===== config.mk =====
export PLATFORM = ihp-sg13g2
export DESIGN_NAME = ir_tx_block
export DESIGN_NICKNAME = d
export VERILOG_FILES = /design/src/rtl/ir_tx_block.sv
export SDC_FILE = /design/constraint.sdc
export NUM_CORES = 1
export LEC_CHECK = 0
export ABC_AREA = 1
export BUFFER_PORTS_ARGS = -buffer_cell sg13g2_buf_2
export CORE_MARGIN = 22
export CORE_UTILIZATION = 35
export DETAILED_ROUTE_END_ITERATION = 10
export PLACE_DENSITY = 0.58
export SETUP_SLACK_MARGIN = 0.4
export SKIP_LAST_GASP = 1
export SYNTH_ARGS = -nofsm -noshare
export SYNTH_HDL_FRONTEND = slang
export SYNTH_SLANG_ARGS = --single-unit

===== constraint.sdc =====
create_clock -name clk -period 3 [get_ports clk]
set_input_delay 0.15 -clock clk [delete_from_list [all_inputs] [get_ports clk]]
set_output_delay 0.15 -clock clk [all_outputs]
set_load 0.005 [all_outputs]

===== src/rtl/ir_tx_block.sv =====
// ir_tx_block: memory-mapped NEC infrared transmitter (leader, 32 payload bits, stop mark).
// Latency: a DATA write at edge N gives busy=1 and ir_tx=1 after edge N. Status reads are combinational.
// Backpressure: none. A DATA write while busy is dropped and sets the sticky overrun flag.
// Ports:
//   clk, reset          rising-edge clock, synchronous active-high reset
//   MemWrite, dir, D    bus write strobe, address, write data (D[15:8] = NEC address, D[7:0] = command)
//   rd_hit, rd_data     status read decode and data {29'b0, overrun, done, busy}
//   busy, ir_tx         frame in progress, IR LED drive
module ir_tx_block #(
    parameter logic [4:0] DATA_ADDR   = 5'd28,
    parameter logic [4:0] STATUS_ADDR = 5'd29,
    parameter int         UNIT_CYCLES = 28125,
    parameter int         CARRIER_DIV = 658,
    parameter bit         CARRIER_EN  = 1'b1
) (
    input  logic        clk,
    input  logic        reset,
    input  logic        MemWrite,
    input  logic [4:0]  dir,
    input  logic [31:0] D,
    output logic        rd_hit,
    output logic [31:0] rd_data,
    output logic        busy,
    output logic        ir_tx
);

    localparam int UW = $clog2(UNIT_CYCLES);
    localparam int CW = $clog2(CARRIER_DIV + 1);
    localparam logic [UW-1:0] UNIT_LAST = UW'(UNIT_CYCLES - 1);
    localparam logic [CW-1:0] CAR_LAST  = CW'(CARRIER_DIV - 1);

    typedef enum logic [2:0] {
        S_IDLE,
        S_LEADER_MARK,
        S_LEADER_SPACE,
        S_BIT_MARK,
        S_BIT_SPACE,
        S_STOP_MARK
    } state_t;

    state_t          state, state_nxt;
    logic [UW-1:0]   unit_cnt;
    logic [3:0]      phase_cnt;
    logic [3:0]      phase_last;
    logic [4:0]      bit_cnt;
    logic [31:0]     shreg;
    logic [CW-1:0]   car_cnt;
    logic            done, overrun;
    logic            wr_data, wr_status, start;
    logic            unit_end, phase_end, state_chg, mark_cur, mark_nxt;
    logic            unused_d;

    // The upper half of the data word carries nothing.
    assign unused_d = ^D[31:16];

    assign wr_data   = MemWrite && (dir == DATA_ADDR);
    assign wr_status = MemWrite && (dir == STATUS_ADDR);
    assign start     = wr_data && (state == S_IDLE);

    assign rd_hit  = (dir == STATUS_ADDR);
    assign rd_data = rd_hit ? {29'b0, overrun, done, busy} : 32'b0;

    assign mark_cur = (state == S_LEADER_MARK) || (state == S_BIT_MARK) || (state == S_STOP_MARK);
    assign mark_nxt = (state_nxt == S_LEADER_MARK) || (state_nxt == S_BIT_MARK) ||
                      (state_nxt == S_STOP_MARK);

    // Index of the last unit of the current phase. A '1' bit has a 3-unit space.
    always_comb begin
        phase_last = 4'd0;
        case (state)
            S_LEADER_MARK:  phase_last = 4'd15;
            S_LEADER_SPACE: phase_last = 4'd7;
            S_BIT_SPACE:    phase_last = shreg[0] ? 4'd2 : 4'd0;
            default:        phase_last = 4'd0;
        endcase
    end

    assign unit_end  = (unit_cnt == UNIT_LAST);
    assign phase_end = unit_end && (phase_cnt == phase_last);

    always_comb begin
        state_nxt = state;
        case (state)
            S_IDLE:         if (start)     state_nxt = S_LEADER_MARK;
            S_LEADER_MARK:  if (phase_end) state_nxt = S_LEADER_SPACE;
            S_LEADER_SPACE: if (phase_end) state_nxt = S_BIT_MARK;
            S_BIT_MARK:     if (phase_end) state_nxt = S_BIT_SPACE;
            S_BIT_SPACE:    if (phase_end) state_nxt = (bit_cnt == 5'd31) ? S_STOP_MARK : S_BIT_MARK;
            S_STOP_MARK:    if (phase_end) state_nxt = S_IDLE;
            default:        state_nxt = S_IDLE;
        endcase
    end

    // Every transition moves to a different state, so this marks each phase boundary.
    assign state_chg = (state_nxt != state);

    always_ff @(posedge clk) begin
        if (reset) begin
            state     <= S_IDLE;
            busy      <= 1'b0;
            unit_cnt  <= '0;
            phase_cnt <= '0;
            bit_cnt   <= '0;
            shreg     <= '0;
            car_cnt   <= '0;
            ir_tx     <= 1'b0;
            done      <= 1'b0;
            overrun   <= 1'b0;
        end else begin
            state <= state_nxt;
            busy  <= (state_nxt != S_IDLE);

            if (state_chg) begin
                unit_cnt  <= '0;
                phase_cnt <= '0;
            end else if (state != S_IDLE) begin
                if (unit_end) begin
                    unit_cnt  <= '0;
                    phase_cnt <= phase_cnt + 4'd1;
                end else begin
                    unit_cnt <= unit_cnt + UW'(1);
                end
            end

            if (start) begin
                shreg   <= {~D[7:0], D[7:0], ~D[15:8], D[15:8]};
                bit_cnt <= 5'd0;
            end else if ((state == S_BIT_SPACE) && phase_end) begin
                shreg <= shreg >> 1;
                if (bit_cnt != 5'd31) bit_cnt <= bit_cnt + 5'd1;
            end

            // Each mark starts high with a fresh carrier phase; spaces and idle are low.
            if (state_chg) begin
                ir_tx   <= mark_nxt;
                car_cnt <= '0;
            end else if (mark_cur && CARRIER_EN) begin
                if (car_cnt == CAR_LAST) begin
                    ir_tx   <= ~ir_tx;
                    car_cnt <= '0;
                end else begin
                    car_cnt <= car_cnt + CW'(1);
                end
            end

            // Flag sets take priority over a status-write clear on the same edge.
            if ((state == S_STOP_MARK) && phase_end) done <= 1'b1;
            else if (wr_status || start)             done <= 1'b0;

            if (wr_data && (state != S_IDLE)) overrun <= 1'b1;
            else if (wr_status)               overrun <= 1'b0;
        end
    end

endmodule


==> flow_summary.json, run 1 <==
{
  "outcome": "finished, violations left",
  "violations": "fanout limit",
  "cts-buffers-inserted": 17,
  "area_share_of_the_largest_cell_type_after_synthesis": 0.475,
  "final.min_clock_period_ns": 2.18,
  "holdCritStartpoint": "reset",
  "detail_route.iter0.violations": 117,
  "place_congestion": 0.526,
  "synth.yosys.warnings": 1,
  "synthToLayoutAreaGrowth_pct": 20.1,
  "end_kind": "register",
  "setup-violations-final": 0,
  "clockBufferDepth": 2,
  "layout.nets": 687,
  "count_of_buffers_from_port_buffering": 29,
  "numClockSinks": 73,
  "post_dp_cell_area_um2": 8260,
  "count_of_boundary_i_o_pins": 75,
  "fin_crit_sh": 0.726,
  "setup-tns-final_ns": 0,
  "mappedNetlistArea_um2": 7540,
  "synth.cells.most_frequent": "sg13g2_dfrbpq_1, sg13g2_nand2_1, sg13g2_o21ai_1",
  "setup.worst_path.start_class": "register",
  "grt_pass1_wl_mm": 20.6,
  "cts_max_level": 4,
  "r2r_depth": 16,
  "timing.critical_path.fanout_max": 8,
  "grtUsagemetal2": 0.115,
  "drive_gt1_frac": 0.124,
  "arrival_ns": 2.34,
  "clk-insertion-delay-late_ns": 0.30,
  "post_drt_via_cell_ratio": 5.25,
  "clock_tree_from_tritoncts": "built",
  "final.setup_skew_ns": 0.0127,
  "cellLeakagePower_nw": 788,
  "number_of_antenna_violations_at_the_first_check_in_global_routing": 0,
  "r2r_end": "unit_cnt[11]",
  "timing_limited_maximum_frequency_mhz": 459,
  "power_density_nw_per_um2": 279,
  "maxCapViolCount": 0,
  "metal4_usage": 0,
  "grt_setup_unrepaired": "false",
  "fp.dieH_um": 191,
  "synth.yosys.seq_area_share": 0.475,
  "final.fill_count": 1306,
  "die_width_um": 191,
  "synth_cells": 524,
  "synth.lib_cells_used.distinct": 34,
  "post_detailed_route_wirelength_per_cell_um": 19.5,
  "grt_start_max_net_pins": 17,
  "cts-resized-gates": 0,
  "worstSetupPathType": "reg -> reg",
  "timing_worst_slew_pin_value_ns": 0.411,
  "antenna_left": 0,
  "hold_buffers": 0,
  "setup.reg_to_reg.worst_slack_ns": 0.82,
  "start_util": 0.358,
  "max_slew_margin": 0.836,
  "wirelength_mm": 12.7,
  "final-hold-violation-count": 0,
  "busiest_layer": "Metal2",
  "detailedPlace.worstSlack_ns": 0.793,
  "hp-class": "in -> reg",
  "clockRootBuffer": "sg13g2_buf_8",
  "metal3_usage": 0.0844,
  "power.ir.vdd_worst_mv": 6.34,
  "core_region_area_um2": 21000,
  "fp.dieArea_um2": 36400,
  "ys_ff_latch": 73,
  "drt_first_pass_iters": 4,
  "global_route.usage.total": 0.0491,
  "finalWorstSetupSlack_ns": 0.822,
  "diodes": 0,
  "ys_dominant_reg_cell": "sg13g2_dfrbpq_1",
  "seq_area_um2": 3580,
  "post-route-drc-count": 0,
  "grt-ovfl-total": 0,
  "whs_path_depth": 2,
  "synthTopCellsByArea": "sg13g2_dfrbpq_1, sg13g2_o21ai_1, sg13g2_nand2_1, sg13g2_a21oi_1, sg13g2_nor2_1",
  "syn-mean-instance-area_um2": 14.4,
  "final_max_slew_viol_count": 0,
  "post-synth-top-area-cell": "sg13g2_dfrbpq_1",
  "clkTransAtPathRegs_ns": 0.03,
  "required_time_at_the_worst_slack_endpoint_ns": 3.17,
  "rr_startpoint": "state[1]",
  "multi_input_comb_area_um2": 3160,
  "std_cell_rows": 38,
  "vias": 3420,
  "synth.most_common_cell": "sg13g2_dfrbpq_1",
  "tap_cells": 0,
  "dp_hpwl_mm": 10.0,
  "post-route-cell-area_um2": 9050,
  "holdPathEnd": "shreg[23]",
  "cts_setup_buffers": 0,
  "pins_over_their_fanout_limit": 1,
  "first_global_vias": 3520
}
-- worst max-delay path, stage by stage (launching register included) --
cell and delay, ns:
sg13g2_dfrbpq_1 0.20, sg13g2_buf_1 0.22, sg13g2_inv_4 0.08, sg13g2_nor3_1 0.09, sg13g2_nor2_1 0.08, sg13g2_nand2_1 0.06, sg13g2_nand2_1 0.10, sg13g2_nor2_2 0.09
sg13g2_nand2_2 0.11, sg13g2_nand2_2 0.06, sg13g2_nand3_1 0.10, sg13g2_nand2_1 0.08, sg13g2_nor2b_2 0.13, sg13g2_nand3_1 0.23, sg13g2_buf_1 0.17, sg13g2_buf_1 0.17
sg13g2_nor3_2 0.09
-- power by group --
part	internal (mW)	total (mW)	switching (mW)
Combinational	0.0178	0.0602	0.0423
Clock	0.804	1.14	0.335
Sequential	1.33	1.33	0.00211
-- worst max path at each step --
stage	slack, ns	cells past startpoint	to	start
3_5_place_dp	0.79	16	unit_cnt[11]	state[1]
5_1_grt	0.52	16	unit_cnt[11]	state[1]
3_3_place_gp	0.81	16	unit_cnt[11]	state[1]
4_1_cts	0.77	16	unit_cnt[11]	state[1]
6_report	0.82	16	unit_cnt[11]	state[1]
2_1_floorplan	1.47	15	unit_cnt[10]	state[0]
-- cell type report --
class                      instances  area share
sequential                        73       0.395
inverter                          57      0.0373
clock inverter                     7     0.00421
tie                              102      0.0818
clock buffer                      17      0.0828
timing repair buffer              54      0.0491
multi-input combinational        342       0.350
-- logic make-up (layout without fill, tap and decap cells) --
family | Yosys count | in the layout | synth area share
AND/OR/NAND/NOR | 218 | 218 | 0.257
multiplexers | 2 | 2 | 0.00482
AO/OA/AOI/OAI | 108 | 108 | 0.131
flip-flops | 73 | 73 | 0.475
other | 2 | 102 | 0.00193
XOR/XNOR | 14 | 14 | 0.0270
buffers and inverters | 107 | 135 | 0.104
-- cell usage in the layout (no fill, tap or decap), types with 5 or more instances in the layout --
| cell | n |
|---|---|
| sg13g2_nand2_1 | 65 |
| sg13g2_nor2b_1 | 13 |
| sg13g2_buf_1 | 25 |
| sg13g2_tiehi | 73 |
| sg13g2_buf_16 | 16 |
| sg13g2_nor2_1 | 44 |
| sg13g2_buf_2 | 29 |
| sg13g2_nand3_1 | 14 |
| sg13g2_nand4_1 | 5 |
| sg13g2_nand2_2 | 8 |
| sg13g2_nor4_1 | 7 |
| sg13g2_o21ai_1 | 59 |
| sg13g2_inv_1 | 59 |
| sg13g2_dfrbpq_1 | 73 |
| sg13g2_a21oi_1 | 48 |
| sg13g2_tielo | 29 |
| sg13g2_nor2_2 | 6 |
| sg13g2_xnor2_1 | 12 |
| sg13g2_nor3_1 | 34 |
| sg13g2_nor3_2 | 12 |
-- stage by stage --
stage | power, mW | hold slack, ns | cells | util
5_1_grt | 2.60 | 0.0583 | 652 | 0.430
4_1_cts | 2.55 | 0.0543 | 652 | 0.430
3_3_place_gp | 1.40 | 0.275 | 628 | 0.393
2_1_floorplan | 1.39 | 0.262 | 624 | -
6_report | 2.53 | 0.0576 | 652 | 0.430
3_5_place_dp | 1.40 | 0.281 | 628 | 0.393
-- routing by layer --
metal | wire [um] | part of all wire
Metal2 | 6440 | 0.51
Metal3 | 6130 | 0.48
Metal4 | 136 | 0.011
Metal5 | 0 | 0
-- flip-flops by register name, indices dropped and copies added (netlist names) --
register   cells
overrun        1
done           1
car_cnt       10
state          3
bit_cnt        5
ir_tx          1
unit_cnt      15
shreg         32
phase_cnt      4
busy           1
Power figures use the tool's default switching activity.
==> run 2: changes to the inputs <==
--- a/config.mk
+++ b/config.mk
@@ -10,7 +10,7 @@
 export CORE_MARGIN = 22
 export CORE_UTILIZATION = 35
 export DETAILED_ROUTE_END_ITERATION = 10
-export PLACE_DENSITY = 0.58
+export PLACE_DENSITY = 0.6
 export SETUP_SLACK_MARGIN = 0.4
 export SKIP_LAST_GASP = 1
 export SYNTH_ARGS = -nofsm -noshare
==> constraint.sdc (replaced) <==
create_clock -name clk -period 1.9 [get_ports clk]
set_input_delay 0.095 -clock clk [delete_from_list [all_inputs] [get_ports clk]]
set_output_delay 0.095 -clock clk [all_outputs]
set_load 0.005 [all_outputs]
==> run 2 against run 1 <==
Effect of this change: the flow still finishes with violations (fanout limit); register-to-register slack got worse by 0.67 ns; cell area increased by 12%; final cell count increased by 11%; global-route usage increased by 0.60 points; total power increased by 59%; die area unchanged; critical path depth unchanged; fmax increased by 25%; utilization increased by 5.4 points; first-iteration DRC count increased by 83%; critical endpoint is now car_cnt[0]; highest routed layer unchanged.
==> flow_summary.json, run 2 (synthesized netlist as in run 1, its figures left out) <==
{
  "outcome": "finished, violations left",
  "violations": "fanout limit",
  "switching_power_mw": 0.614,
  "detailedPlace.worstSlack_ns": -0.0281,
  "fin_crit_sh": 0.920,
  "drt_first_pass_iters": 4,
  "timing_worst_slew_pin_value_ns": 0.516,
  "drive_gt1_frac": 0.239,
  "number_of_antenna_violations_at_the_first_check_in_global_routing": 0,
  "end_kind": "register",
  "max_slew_margin": 0.794,
  "power_frac_seq": 0.520,
  "cp_slowest_cell": "sg13g2_dfrbpq_2",
  "critical-path-top-delay-family": "simple AND/OR/NAND/NOR gates",
  "pins_over_their_fanout_limit": 1,
  "grt_pass1_wl_mm": 23.1,
  "finalWorstSetupSlack_ns": 0.153,
  "post-route-drc-count": 0,
  "numClockSinks": 73,
  "start_util": 0.358,
  "timing_limited_maximum_frequency_mhz": 572,
  "timing.critical_path.fanout_max": 6,
  "die_width_um": 191,
  "synthToLayoutAreaGrowth_pct": 35.1,
  "clkTransAtPathRegs_ns": 0.03,
  "critical_path.n_buffers_inverters": 3,
  "largest_register_ffs": 32,
  "clk-insertion-delay-late_ns": 0.30,
  "wirelength_mm": 14.7,
  "final-hold-violation-count": 0,
  "maxCapViolCount": 0,
  "grt_setup_unrepaired": "true",
  "core_region_area_um2": 21000,
  "cts_max_level": 4,
  "power_switching_share": 0.152,
  "global_route.usage.total": 0.0551,
  "crit_chain": "buf_1, nor3_2, nor2_2, nand2_1, nand2_2, nor2_2, nand2_2, nand2_1, nand2_1, nand2_2, nand3_1, nand2_2, nand3_1, buf_8, buf_2, nor3_2",
  "clockRootBuffer": "sg13g2_buf_8",
  "tap_cells": 0,
  "antenna_left": 0,
  "regMostFlops": "shreg",
  "hp-class": "in -> reg",
  "std_cell_rows": 38,
  "mostFrequentLayoutCells": "sg13g2_tiehi, sg13g2_dfrbpq_1, sg13g2_buf_1, sg13g2_o21ai_1, sg13g2_inv_1",
  "grt-ovfl-total": 0,
  "setup.worst_path.start_class": "register",
  "cellLeakagePower_nw": 744,
  "power_report.internal_total_mw": 3.41,
  "holdCritStartpoint": "D[7]",
  "biggestRegsByFlops": "shreg (32), unit_cnt (15), car_cnt (10)",
  "final_max_slew_viol_count": 0,
  "setup-violations-final": 0,
  "detail_route.iter0.violations": 214,
  "final.min_clock_period_ns": 1.75,
  "setup.worst_path.start": "state[0]",
  "post-route-cell-area_um2": 10200,
  "cts-buffers-inserted": 17,
  "final.setup_skew_ns": 0.0133,
  "path_common_cell": "sg13g2_nand2_2",
  "post_detailed_route_wirelength_per_cell_um": 20.4,
  "logic_gate_share_of_total_power": 0.032,
  "arrival_ns": 1.91,
  "power_density_nw_per_um2": 396,
  "layout.nets": 756,
  "first_global_vias": 3793,
  "dp_hpwl_mm": 10.3,
  "layout_commonest_cell": "sg13g2_tiehi",
  "worst_hold_slack_across_all_endpoints_ns": 0.0247,
  "cpPeakStageDelay_ns": 0.23,
  "count_of_buffers_from_port_buffering": 29,
  "worstSetupPathType": "reg -> reg",
  "post_dp_cell_area_um2": 8420,
  "p_total_mw": 4.03,
  "fp.dieArea_um2": 36400,
  "rr_startpoint": "state[0]",
  "diodes": 0,
  "place_congestion": 0.544,
  "clockBufferDepth": 2,
  "required_time_at_the_worst_slack_endpoint_ns": 2.07,
  "clock_power_share": 0.448,
  "power.ir.vdd_worst_mv": 8.97,
  "vias": 3808,
  "clock_tree_from_tritoncts": "built",
  "post_drt_via_cell_ratio": 5.28,
  "grt_start_max_net_pins": 17,
  "count_of_boundary_i_o_pins": 75,
  "fp.dieH_um": 191
}
## run 2: area by class of cell
class                           instances  area, um^2
Clock buffer                           17         749
Clock inverter                          7        38.1
Fill cell                            1205       10800
Inverter                               57         350
Multi-Input combinational cell        342        3460
Sequential cell                        73        3590
Tie cell                              102         740
Timing Repair Buffer                  123        1260
## run 2: repair_timing
item,CTS,global route
gates resized for setup,59,40
hold endpoints to repair,4,0
hold buffers,3,0
endpoints found under the setup margin,68,70
setup buffers,34,19
pin swaps,13,15
## run 2: worst paths after layout
| check | endpoint | slack [ns] | cells after the start |
|---|---|---|---|
| max reg2reg | car_cnt[0] | 0.15 | 16 |
| min reg2reg | overrun | 0.29 | 2 |
| min | shreg[31] | 0.02 | 4 |
| max | car_cnt[0] | 0.15 | 16 |
## run 2: through the flow
stage               cells   util  TNS, ns
global placement      641  0.401        0
CTS                   702  0.470        0
global route          721  0.484        0
floorplan             624      -        0
detailed placement    641  0.401  -0.0376
finish                721  0.484        0
## run 2: power by group through the flow
stage	Clock, mW	Sequential (mW)	Combinational [mW]
after global routing	1.89	2.10	0.146
after global placement	0	2.11	0.0937
after CTS	1.83	2.10	0.120
after detailed placement	0	2.11	0.0952
after floorplan	0	2.11	0.0771
final	1.80	2.10	0.128
## run 2: tightest hold or removal path: cells and delay by family
family,cells,cell delay [ns]
and+or+nand+nor,1,0.03
AOI/OAI and AO/OA,1,0.06
buffers and inverters,2,0.09
## run 2: layer usage
metal,GRT usage,wire [um],vias up
Metal3,0.0903,6670,95
Metal1,-,-,2040
Metal2,0.135,7570,1673
Metal4,0,493,0
Metal5,0,0,-
==> run 3: changes to the inputs <==
--- a/config.mk
+++ b/config.mk
@@ -13,6 +13,7 @@
 export PLACE_DENSITY = 0.6
 export SETUP_SLACK_MARGIN = 0.4
 export SKIP_LAST_GASP = 1
+export SLEW_MARGIN = 20
 export SYNTH_ARGS = -nofsm -noshare
 export SYNTH_HDL_FRONTEND = slang
 export SYNTH_SLANG_ARGS = --single-unit
==> constraint.sdc (replaced) <==
create_clock -name clk -period 1.9 [get_ports clk]
set_input_delay 0 -clock clk [delete_from_list [all_inputs] [get_ports clk]]
set_output_delay 0 -clock clk [all_outputs]
set_load 0.005 [all_outputs]
==> run 3 against run 2 <==
Effect of this change: the run still ends with fanout limit unresolved; highest routed layer is now Metal5; worst setup slack worse by 0.098 ns; routed wire length is 1.6% higher; utilization is 2.4 points higher; sequential share of layout area is 1.6 points lower; cell area is 4.9% higher.
==> flow_summary.json, run 3 (synthesized netlist as in run 1, its figures left out) <==
{
  "outcome": "finished, violations left",
  "violations": "fanout limit",
  "pins_over_their_fanout_limit": 1,
  "final_cells": 748,
  "setup-tns-final_ns": 0,
  "clkTransAtPathRegs_ns": 0.03,
  "layout.nets": 783,
  "clock_tree_from_tritoncts": "built",
  "crit_chain": "inv_8, nor3_2, xnor2_1, nand2_2, nor2_2, nand2_2, buf_1, buf_1, buf_1, buf_1, buf_1, buf_1, buf_1, nor4_2, nor2b_1, a21oi_2, or3_1",
  "regMostFlops": "shreg",
  "drive_gt1_frac": 0.239,
  "layout_commonest_cell": "sg13g2_tiehi",
  "arrival_ns": 2.02,
  "metal3WireLength_mm": 6.68,
  "fp.dieH_um": 191,
  "grt-ovfl-total": 0,
  "maxCapViolCount": 0,
  "count_of_buffers_from_port_buffering": 29,
  "fin_crit_sh": 0.971,
  "final.min_clock_period_ns": 1.85,
  "power.ir.vdd_worst_mv": 14.0,
  "grt_setup_unrepaired": "true",
  "largest_register_ffs": 32,
  "std_cell_rows": 38,
  "antenna_left": 0,
  "worst_hold_slack_across_all_endpoints_ns": 0.00794,
  "final_max_slew_viol_count": 0,
  "post_detailed_route_wirelength_per_cell_um": 20.0,
  "post_dp_cell_area_um2": 8400,
  "numClockSinks": 73,
  "power_switching_share": 0.152,
  "wirelength_mm": 15.0,
  "logic_gate_share_of_total_power": 0.040,
  "fp.dieArea_um2": 36400,
  "setup-violations-final": 0,
  "timing_worst_slew_pin_value_ns": 0.529,
  "grt_start_max_net_pins": 17,
  "cts_max_level": 4,
  "tap_cells": 0,
  "drt_first_pass_iters": 4,
  "core_region_area_um2": 21000,
  "switching_power_mw": 0.618,
  "clockRootBuffer": "sg13g2_buf_8",
  "post-route-cell-area_um2": 10700,
  "global_route.usage.total": 0.0549,
  "power_density_nw_per_um2": 380,
  "finalWorstSetupSlack_ns": 0.0545,
  "timing.critical_path.fanout_max": 6,
  "power_report.internal_total_mw": 3.44,
  "die_width_um": 191,
  "biggestRegsByFlops": "shreg (32), unit_cnt (15), car_cnt (10)",
  "mostFrequentLayoutCells": "sg13g2_tiehi, sg13g2_buf_1, sg13g2_dfrbpq_1, sg13g2_o21ai_1, sg13g2_inv_1",
  "cts-buffers-inserted": 17,
  "setup.worst_path.start_class": "register",
  "number_of_antenna_violations_at_the_first_check_in_global_routing": 0,
  "required_time_at_the_worst_slack_endpoint_ns": 2.08,
  "clock_power_share": 0.444,
  "critical_path.n_buffers_inverters": 8,
  "p_total_mw": 4.06,
  "path_common_cell": "sg13g2_buf_1",
  "first_global_vias": 3895,
  "cp_slowest_cell": "sg13g2_dfrbpq_2",
  "power_frac_seq": 0.516,
  "post-route-util": 0.508,
  "vias": 3889,
  "clockBufferDepth": 2,
  "holdCritStartpoint": "MemWrite",
  "synthToLayoutAreaGrowth_pct": 41.8,
  "cellLeakagePower_nw": 713,
  "metal4WireLength_um": 366,
  "max_slew_margin": 0.789,
  "rr_startpoint": "state[0]",
  "detail_route.iter0.violations": 231,
  "dp_hpwl_mm": 10.4,
  "clk-insertion-delay-late_ns": 0.30,
  "critical-path-top-delay-family": "simple AND/OR/NAND/NOR gates",
  "cpPeakStageDelay_ns": 0.24,
  "worstSetupPathType": "reg -> reg",
  "final.setup_skew_ns": 0.00746,
  "post-route-drc-count": 0,
  "final-hold-violation-count": 0,
  "detailedPlace.worstSlack_ns": 0.0404,
  "count_of_boundary_i_o_pins": 75,
  "grt_pass1_wl_mm": 23.2,
  "end_kind": "register",
  "dp_cells": 643,
  "diodes": 0,
  "setup.worst_path.start": "state[0]",
  "timing_limited_maximum_frequency_mhz": 542,
  "metal2_length_mm": 7.92,
  "post_drt_via_cell_ratio": 5.20,
  "start_util": 0.358,
  "place_congestion": 0.547,
  "hp-class": "in -> reg"
}
-- run 3: final timing paths --
path | end | slack, ns | cells past startpoint
worst max-delay path | busy | 0.05 | 17
worst min-delay path | done | 0.008 | 4
worst max register to register | busy | 0.05 | 17
worst min register to register | shreg[18] | 0.29 | 2
-- run 3: final cells by class --
cell class	count	area, um^2
tie cells	102	740
clock inverters	7	38.1
inverters	57	352
clock buffers	17	749
multi-input cells	342	3470
fillers	1218	10300
repair buffers	150	1740
flip-flops and latches	73	3590
-- run 3: metal layers --
| layer | up-vias | part of all wire | track usage |
|---|---|---|---|
| Metal4 | 2 | 0.024 | 0.000616 |
| Metal3 | 71 | 0.45 | 0.0895 |
| Metal5 | - | 0.00027 | 0 |
| Metal2 | 1711 | 0.53 | 0.134 |
| Metal1 | 2105 | - | - |
-- run 3: worst min-delay path, delay by kind of cell --
| kind | cells | cell delay [ns] |
|---|---|---|
| buf+inv | 2 | 0.10 |
| compound gates | 2 | 0.16 |
-- run 3: timing repair --
item | in CTS | in global routing
setup endpoints to repair | 67 | 70
hold buffers | 20 | 0
pin swaps | 9 | 20
setup buffers | 38 | 23
resized for setup | 72 | 48
hold endpoints to repair | 23 | 0
-- run 3: power groups by stage --
stage,registers [mW],clock network [mW],logic [mW]
after floorplan,2.11,0,0.0771
after global placement,2.11,0,0.0930
after detailed placement,2.11,0,0.0941
after CTS,2.10,1.84,0.145
after global routing,2.10,1.90,0.179
final,2.10,1.80,0.162
